[config.mk]
export PLATFORM = asap7
export DESIGN_NAME = kronos_stbuf
export DESIGN_NICKNAME = d
export VERILOG_FILES = /design/src/rtl/kronos_stbuf.sv
export SDC_FILE = /design/constraint.sdc
export NUM_CORES = 1
export LEC_CHECK = 0
export BUFFER_PORTS_ARGS = -buffer_cell BUFx2_ASAP7_75t_R
export CORE_UTILIZATION = 60
export CORNER = TC
export DETAILED_ROUTE_END_ITERATION = 8
export HOLD_SLACK_MARGIN = 12.0
export PLACE_DENSITY = 0.92
export REMOVE_ABC_BUFFERS = 1
export SLEW_MARGIN = 20
export SYNTH_ARGS = -nofsm -noshare
export SYNTH_HDL_FRONTEND = slang
export SYNTH_SLANG_ARGS = --single-unit
[constraint.sdc]
# times in ps, capacitances in fF
create_clock -name clk -period 1210 [get_ports clk]
set_clock_uncertainty 5 [all_clocks]
set_input_delay 60.5 -clock clk [delete_from_list [all_inputs] [get_ports clk]]
set_output_delay 60.5 -clock clk [all_outputs]
set_load 2 [all_outputs]
[src/rtl/kronos_stbuf.sv]
// kronos_stbuf: in-order store buffer between the Kronos LSU and the data bus.
// Queues up to DEPTH stores, drains them one at a time to the data interface,
// and checks every load probe against the queued stores (optional forwarding).
module kronos_stbuf #(
    parameter int unsigned DEPTH             = 4,
    parameter bit          ALLOW_LOAD_BYPASS = 1'b0,
    parameter bit          CONFLICT_STALL    = 1'b1
) (
    input  logic                     clk,
    input  logic                     rstz,
    // store enqueue
    input  logic                     st_vld,
    output logic                     st_rdy,
    input  logic [31:0]              st_addr,
    input  logic [31:0]              st_data,
    input  logic [3:0]               st_mask,
    // load probe
    input  logic                     ld_vld,
    input  logic [31:0]              ld_addr,
    input  logic [3:0]               ld_mask,
    output logic                     ld_hit,
    output logic [31:0]              ld_fwd_data,
    output logic                     ld_stall,
    // status
    input  logic                     bus_busy,
    output logic                     empty,
    output logic [$clog2(DEPTH):0]   count,
    // data bus
    output logic [31:0]              data_addr,
    output logic [31:0]              data_wr_data,
    output logic [3:0]               data_mask,
    output logic                     data_wr_en,
    output logic                     data_req,
    input  logic                     data_ack
);

    localparam int unsigned PW = $clog2(DEPTH);

    typedef enum logic {
        S_IDLE,
        S_ISSUE
    } state_e;

    state_e          state_q, state_d;
    logic [PW:0]     wr_ptr_q, wr_ptr_d;
    logic [PW:0]     rd_ptr_q, rd_ptr_d;
    logic [PW-1:0]   wr_idx, rd_idx;
    logic            full, push, pop;

    logic [29:0]     ent_addr_q [DEPTH];
    logic [31:0]     ent_data_q [DEPTH];
    logic [3:0]      ent_mask_q [DEPTH];

    logic [PW:0]     ovl_cnt;
    logic [PW-1:0]   sel_idx;
    logic [PW-1:0]   age;
    logic            conflict;

    // Byte offsets are irrelevant: entries and probes work on word addresses.
    logic            unused_addr_bits;
    assign unused_addr_bits = ^{st_addr[1:0], ld_addr[1:0]};

    // Occupancy: the extra pointer MSB separates full from empty.
    assign wr_idx = wr_ptr_q[PW-1:0];
    assign rd_idx = rd_ptr_q[PW-1:0];
    assign count  = wr_ptr_q - rd_ptr_q;
    assign full   = (count == (PW+1)'(DEPTH));
    assign empty  = (count == '0);
    assign st_rdy = ~full;
    assign push   = st_vld & ~full;
    assign pop    = data_req & data_ack;

    // Pointer next-state: one step per accepted store / acknowledged write.
    always_comb begin
        wr_ptr_d = wr_ptr_q;
        rd_ptr_d = rd_ptr_q;
        if (push) wr_ptr_d = wr_ptr_q + (PW+1)'(1);
        if (pop)  rd_ptr_d = rd_ptr_q + (PW+1)'(1);
    end

    // Drain FSM: IDLE requests when the bus is free; ISSUE holds the request until ack.
    always_comb begin
        // NOTE: every combinational output gets a default first, so no path leaves it unassigned and no latch is inferred.
        state_d  = state_q;
        data_req = 1'b0;
        case (state_q)
            S_IDLE: begin
                data_req = ~empty & ~bus_busy;
                if (data_req && !data_ack) state_d = S_ISSUE;
            end
            S_ISSUE: begin
                // An issued request is never withdrawn, whatever bus_busy does.
                data_req = 1'b1;
                if (data_ack) state_d = S_IDLE;
            end
            default: state_d = S_IDLE;
        endcase
    end

    // Control state registers; reset drops any in-flight request at once.
    always_ff @(posedge clk or negedge rstz) begin
        // NOTE: sequential state is updated with non-blocking assignments so all registers see pre-edge values.
        if (!rstz) begin
            wr_ptr_q <= '0;
            rd_ptr_q <= '0;
            state_q  <= S_IDLE;
        end else begin
            wr_ptr_q <= wr_ptr_d;
            rd_ptr_q <= rd_ptr_d;
            state_q  <= state_d;
        end
    end

    // Entry storage written at the tail on every accepted store.
    always_ff @(posedge clk) begin
        // NOTE: entry storage has no reset; validity comes only from the pointers, so stale contents are never observed.
        if (push) begin
            ent_addr_q[wr_idx] <= st_addr[31:2];
            ent_data_q[wr_idx] <= st_data;
            ent_mask_q[wr_idx] <= st_mask;
        end
    end

    // Head entry drives the bus; it stays stable until acknowledged.
    assign data_addr    = {ent_addr_q[rd_idx], 2'b00};
    assign data_wr_data = ent_data_q[rd_idx];
    assign data_mask    = ent_mask_q[rd_idx];
    assign data_wr_en   = data_req;

    // Load check: count valid entries overlapping the probe, remember the matching slot.
    always_comb begin
        ovl_cnt = '0;
        sel_idx = '0;
        age     = '0;
        for (int i = 0; i < int'(DEPTH); i++) begin
            // Distance from the head decides whether slot i currently holds a queued store.
            age = PW'(i) - rd_idx;
            if (({1'b0, age} < count) &&
                (ent_addr_q[i] == ld_addr[31:2]) &&
                ((ent_mask_q[i] & ld_mask) != 4'b0)) begin
                ovl_cnt = ovl_cnt + (PW+1)'(1);
                // Forwarding requires a single overlap, so that slot is also the youngest.
                sel_idx = PW'(i);
            end
        end
    end

    assign conflict    = ld_vld && (ovl_cnt != '0);
    assign ld_hit      = ALLOW_LOAD_BYPASS && conflict && (ovl_cnt == (PW+1)'(1)) &&
                         ((ent_mask_q[sel_idx] & ld_mask) == ld_mask);
    assign ld_fwd_data = ld_hit ? ent_data_q[sel_idx] : 32'h0;
    assign ld_stall    = CONFLICT_STALL && conflict && !ld_hit;

endmodule

After elaboration in Yosys (flattened, before gate mapping) --
Memory sizes are Yosys's and may differ from the RTL's. Cells that the tools add are included. W data, S select, Z words.
Operators by class: add/subtract/negate cells 10, muxes and demuxes 10, order comparisons 4, reductions and logical operators 17, bitwise operators 11, equality and inequality tests 5
Operators by type and width (count):
- $eq A30 B30 Y1 | 4
- $and A4 B4 Y4 | 4
- $reduce_bool A4 Y1 | 4
- $add A3 B1 Y3 const B | 5
- $lt A2 B3 Y1 | 4
- $logic_and A1 B1 Y1 | 10
- $mux W3 | 3
- $mux W1 | 5
- $not A1 Y1 | 4
- $pmux W1 S2 | 2
- $sub A1 B2 Y2 const A | 2
- $sub A2 B2 Y2 const A | 2
- $and A1 B1 Y1 | 3
- $eq A3 B3 Y1 const B | 1
- $logic_not A3 Y1 | 1
- $reduce_bool A3 Y1 | 1
- $sub A3 B3 Y3 | 1
- $logic_not A1 Y1 | 1
Storage, ports and cells: output and inout port bits 109, input port bits 110, register bits after elaboration 7, logic and storage cells 63, memories kept 3, bits in writable memories 264
Memory list:
- ent_data_q | words 4, width 32, rd ports 1, clocked after Yosys merged registers in 0, write ports 1, line 51 | logic [31:0] ent_data_q [DEPTH];
- ent_addr_q | words 4, width 30, rd ports 5, clocked after Yosys merged registers in 0, write ports 1, line 50 | logic [29:0] ent_addr_q [DEPTH];
- ent_mask_q | words 4, width 4, rd ports 5, clocked after Yosys merged registers in 0, write ports 1, line 52 | logic [3:0] ent_mask_q [DEPTH];

Depth between registers and ports, before layout --
depth after elaboration 13, depth in mapped cells 13, gate-level depth less buffers 9

Worst setup path after synthesis --
Ideal clock, no wire load.
path kind register -> output, start register rd_ptr_q[1], end output port ld_stall, data arrival time 442.9 ps, buffers on the path 3, required time 1144.5 ps, cell stages (with the launch flop) 12, slack 701.6 ps, cells stage by stage DFFASRHQNx1 BUFx3 INVx1 BUFx2 BUFx2 FAx1 NAND2x1 OA21x2 AO21x1 AND4x1 AO32x1 OA21x2
On the way: word-level cells in the longest chain between the ends 13, elaborated cells between the ends (all ways) 26, those cells by class add/sub (8); order compare (4); mux (4); reduce/logical (10)
Ends and longest elaborated chain:
- start: declaration | line 46 | logic [PW:0] rd_ptr_q, rd_ptr_d;
- start signal: assignment | line 109 | rd_ptr_q <= rd_ptr_d;
- $sub A3 B3 Y3 or $sub A1 B2 Y2 (tied branches) | line 66, 137
- $lt A2 B3 Y1 | line 138 | if (({1'b0, age} < count) &&
- $logic_and A1 B1 Y1 | line 138
- $logic_and A1 B1 Y1 | line 139 | (ent_addr_q[i] == ld_addr[31:2]) &&
- $mux W1 | line 138
- $add A3 B1 Y3 | line 141 | ovl_cnt = ovl_cnt + (PW+1)'(1);
- $mux W3 | line 138
- $add A3 B1 Y3 | line 141
- $mux W3 | line 138
- $add A3 B1 Y3 | line 141
- $mux W3 (*) | line 138
- $reduce_bool A3 Y1 (*) | line 148 | assign conflict = ld_vld && (ovl_cnt != '0);
- $logic_and A1 B1 Y1 (*) | line 148
- end: declaration | line 23 | output logic ld_stall,
Mark *: on every way between the ends. The rest lies on a longest branch, timed or not.

Worst setup path after layout --
start register rd_ptr_q[0], end output port ld_stall
The elaborated chain is that of the path after synthesis.

==> summary.md <==
| Metric | Value |
|---|---|
| Vias per std cell | 7.41 |
| Chip width | 20.4 µm |
| Fin crit share | 0.551 |
| Antenna Nets Post-Route | 0 |
| N_diodes | 0 |
| GRT Total Usage | 0.127 |
| Sequential share of power | 0.358 |
| CTS sink cnt | 271 |
| DRC errors left | 0 |
| Top post-synthesis cells by count | AO21x1, DFFHQNx1, NOR2x1 |
| Rows | 67 |
| Fraction of layout cells with a size suffix above 1 | 0.357 |
| Worst r2r path cells | 10 |
| Post-synth cell types | 38 |
| Final #Nets | 1955 |
| R2R Setup Slk | 559 ps |
| Core Area | 332 µm² |
| Setup fix buffers added after clock tree synthesis | 0 |
| Post-CTS resize count | 0 |
| Largest net degree at the start of global routing | 147 |
| R2r endpoint | ent_data_q[3][0] |
| Overflow after GRT | 0 |
| Overall die height | 20.4 µm |
| Combinational power share | 0.524 |
| Yosys top cell area share | 0.378 |
| CTS Root Cell | BUFx4 |
| CTS HTree Levels | 2 |
| Final slew viol count | 0 |
| CP Class | flip-flop to output port |
| Clock-pin slew on the worst setup and hold paths | 15 ps |
| Maxcap violations | 0 |
| Endpoint, Worst Hold | wr_ptr_q[0] |
| Run status | finished clean |
| Top post-synthesis cells by area | DFFHQNx1, AO21x1, NOR2x1 |
| Hold crit path type | input port to flip-flop |
| Final Power | 1.85 mW |
| Initial core utilization | 0.613 |
| Util after Layout | 0.702 |
| DR pass1 iterations | 4 |
| Switching share of total power | 0.371 |
| Setup TNS | 0 ps |
| Post-detail-place hpwl | 2780 µm |
| Ys async rst share | 0.0258 |
| Maximum VDD drop | 0.00226 V |
| Setup WS post-layout | 543 ps |
| Total wire length | 4470 µm |
| Startpoint Class | flip-flop |
| Pwr Density | 7920 mW/mm² |
| Worst-path fanout max | 70 |
| Worst hold stages | 4 |
| Clock Tree Buf Depth | 3 |
| Post-layout min period | 667 ps |
| Vias in the first global route | 13810 |
| CP required | 1145 ps |
| Leading area contributor after synthesis | DFFHQNx1 |
| Area Overhead vs Synth | 14.5% |
| RSZ-0062 raised after global routing | no |
| Top-count cell post-synth | AO21x1 |
| Worst slew pin tran | 266 ps |
| Clock Latency Late Sink | 93 ps |
| Final hold viol count | 0 |
| Post-synthesis sequential area ratio | 0.391 |
| IO Port Bufs | 179 |
| Finished Cell Area | 233 µm² |
| DR WL/cell | 2.23 µm |
| Vias | 14820 |
| Pre-CTS setup slack | 591 ps |
| CTS tree | done |
| Global-route wire length before repair | 6870 µm |
| Fmax | 1.50 GHz |
| Dpl cell area | 211 µm² |
| Clock power share | 0.119 |
| # IOs | 219 |
| Synth warn | 1 |
| Syn Area/Cell | 0.130 µm² |
| Cell Count Post-Placement | 1793 |
| Non-Filler Instances | 2001 |
| Internal | 1.16 mW |
| Slew Limit Headroom | 0.170 |
| Leakage | 186 nW |
| CTS buffer count | 34 |
| Drt initial violations | 348 |
| Worst r2r src | rd_ptr_q[0] |
| Gpl congestion | 0.586 |
| NetSw | 0.685 mW |
| Cells after Synth | 1572 |
| CP arrival | 601 ps |
| Hold_ws | 17.0 ps |
| Crit path capture type | output port |
| Hold buffers post-CTS | 140 |
| Die Area | 417 µm² |
| Final setup fails | 0 |
| Main synth FF type | DFFHQNx1 |
| Hold path start | st_vld |
| Register bit count reported by yosys | 271 |
| Netlist Area Pre-Place | 204 µm² |
[per-layer routing]
layer | track usage | vias up | wire length, µm | share of wire
M7 | 0 | - | 0 | 0
M6 | 0 | 0 | 3 | 0.00067
M5 | 0.0353 | 2 | 201 | 0.045
M4 | 0.0387 | 174 | 613 | 0.14
M3 | 0.265 | 1126 | 2160 | 0.48
M2 | 0.278 | 7813 | 1480 | 0.33
M1 | - | 5705 | - | -
[final cells by class]
type | count | area [µm²]
multi-input cells | 1068 | 108
fillers | 1501 | 98.9
flip-flops and latches | 271 | 79.6
repair buffers | 337 | 27.5
clock buffers | 58 | 8.21
inverters | 89 | 3.94
well taps | 134 | 3.91
tie cells | 42 | 1.84
clock inverters | 2 | 0.146
[logic make-up after synthesis]
| family | synth area share |
|---|---|
| adders and majority gates | 0.00201 |
| other | 0.000430 |
| xor gates and xnor gates | 0.0844 |
| DFF | 0.391 |
| buffers and inverters | 0.0778 |
| and+or+nand+nor | 0.199 |
| AOI/OAI and AO/OA | 0.246 |
[registers in the layout (all words and copies together) (netlist names)]
| register | count |
|---|---|
| ent_addr_q | 120 |
| rd_ptr_q | 3 |
| ent_data_q | 128 |
| state_q | 1 |
| wr_ptr_q | 3 |
| ent_mask_q | 16 |
[layout by cell type, fill, tap and decap left out, drive strengths merged, types with 2 or more instances in the layout]
master       n
OAI21       62
XOR2       101
AOI22        8
AND5         8
NOR2       264
AO21       333
AO221        5
OR2         63
DFFASRHQN    7
TIEHI        7
AND4        27
NAND2       76
DFFHQN     264
OA21         9
BUF        395
TIELO       35
AOI21        2
OA22         9
AND3         4
AO22         5
AND2         6
OR4          4
OA211       70
INV         91
XNOR2        6
FA           2
[worst max-delay path, stage by stage (launching register included)]
cell	delay, ps
DFFASRHQNx1	65
INVx2	12
BUFx3	76
NAND2x1	42
FAx1	119
NAND2x1	38
OA21x2	31
AO21x1	21
AND4x1	30
AO32x1	26
OA21x2	23
BUFx2	21
[power by group through the flow]
stage	clock, mW	sequential [mW]	combinational, mW
6_report	0.219	0.660	0.967
5_1_grt	0.228	0.668	1.01
4_1_cts	0.219	0.658	0.938
3_5_place_dp	0	0.667	0.925
3_3_place_gp	0	0.663	0.912
2_1_floorplan	0	0.688	0.789
[how the worst max path moves through the flow]
| stage | slack [ps] | from | depth (start not counted) | endpoint |
|---|---|---|---|---|
| 3_3_place_gp | 601 | rd_ptr_q[0] | 10 | ent_data_q[3][2] |
| 3_5_place_dp | 591 | rd_ptr_q[0] | 10 | ent_data_q[3][8] |
| 6_report | 543 | rd_ptr_q[0] | 11 | ld_stall |
| 4_1_cts | 546 | rd_ptr_q[0] | 11 | ld_stall |
| 2_1_floorplan | -615 | rd_ptr_q[1] | 8 | ld_stall |
| 5_1_grt | 523 | rd_ptr_q[0] | 11 | ld_stall |
(Power assumes the default switching activity.)
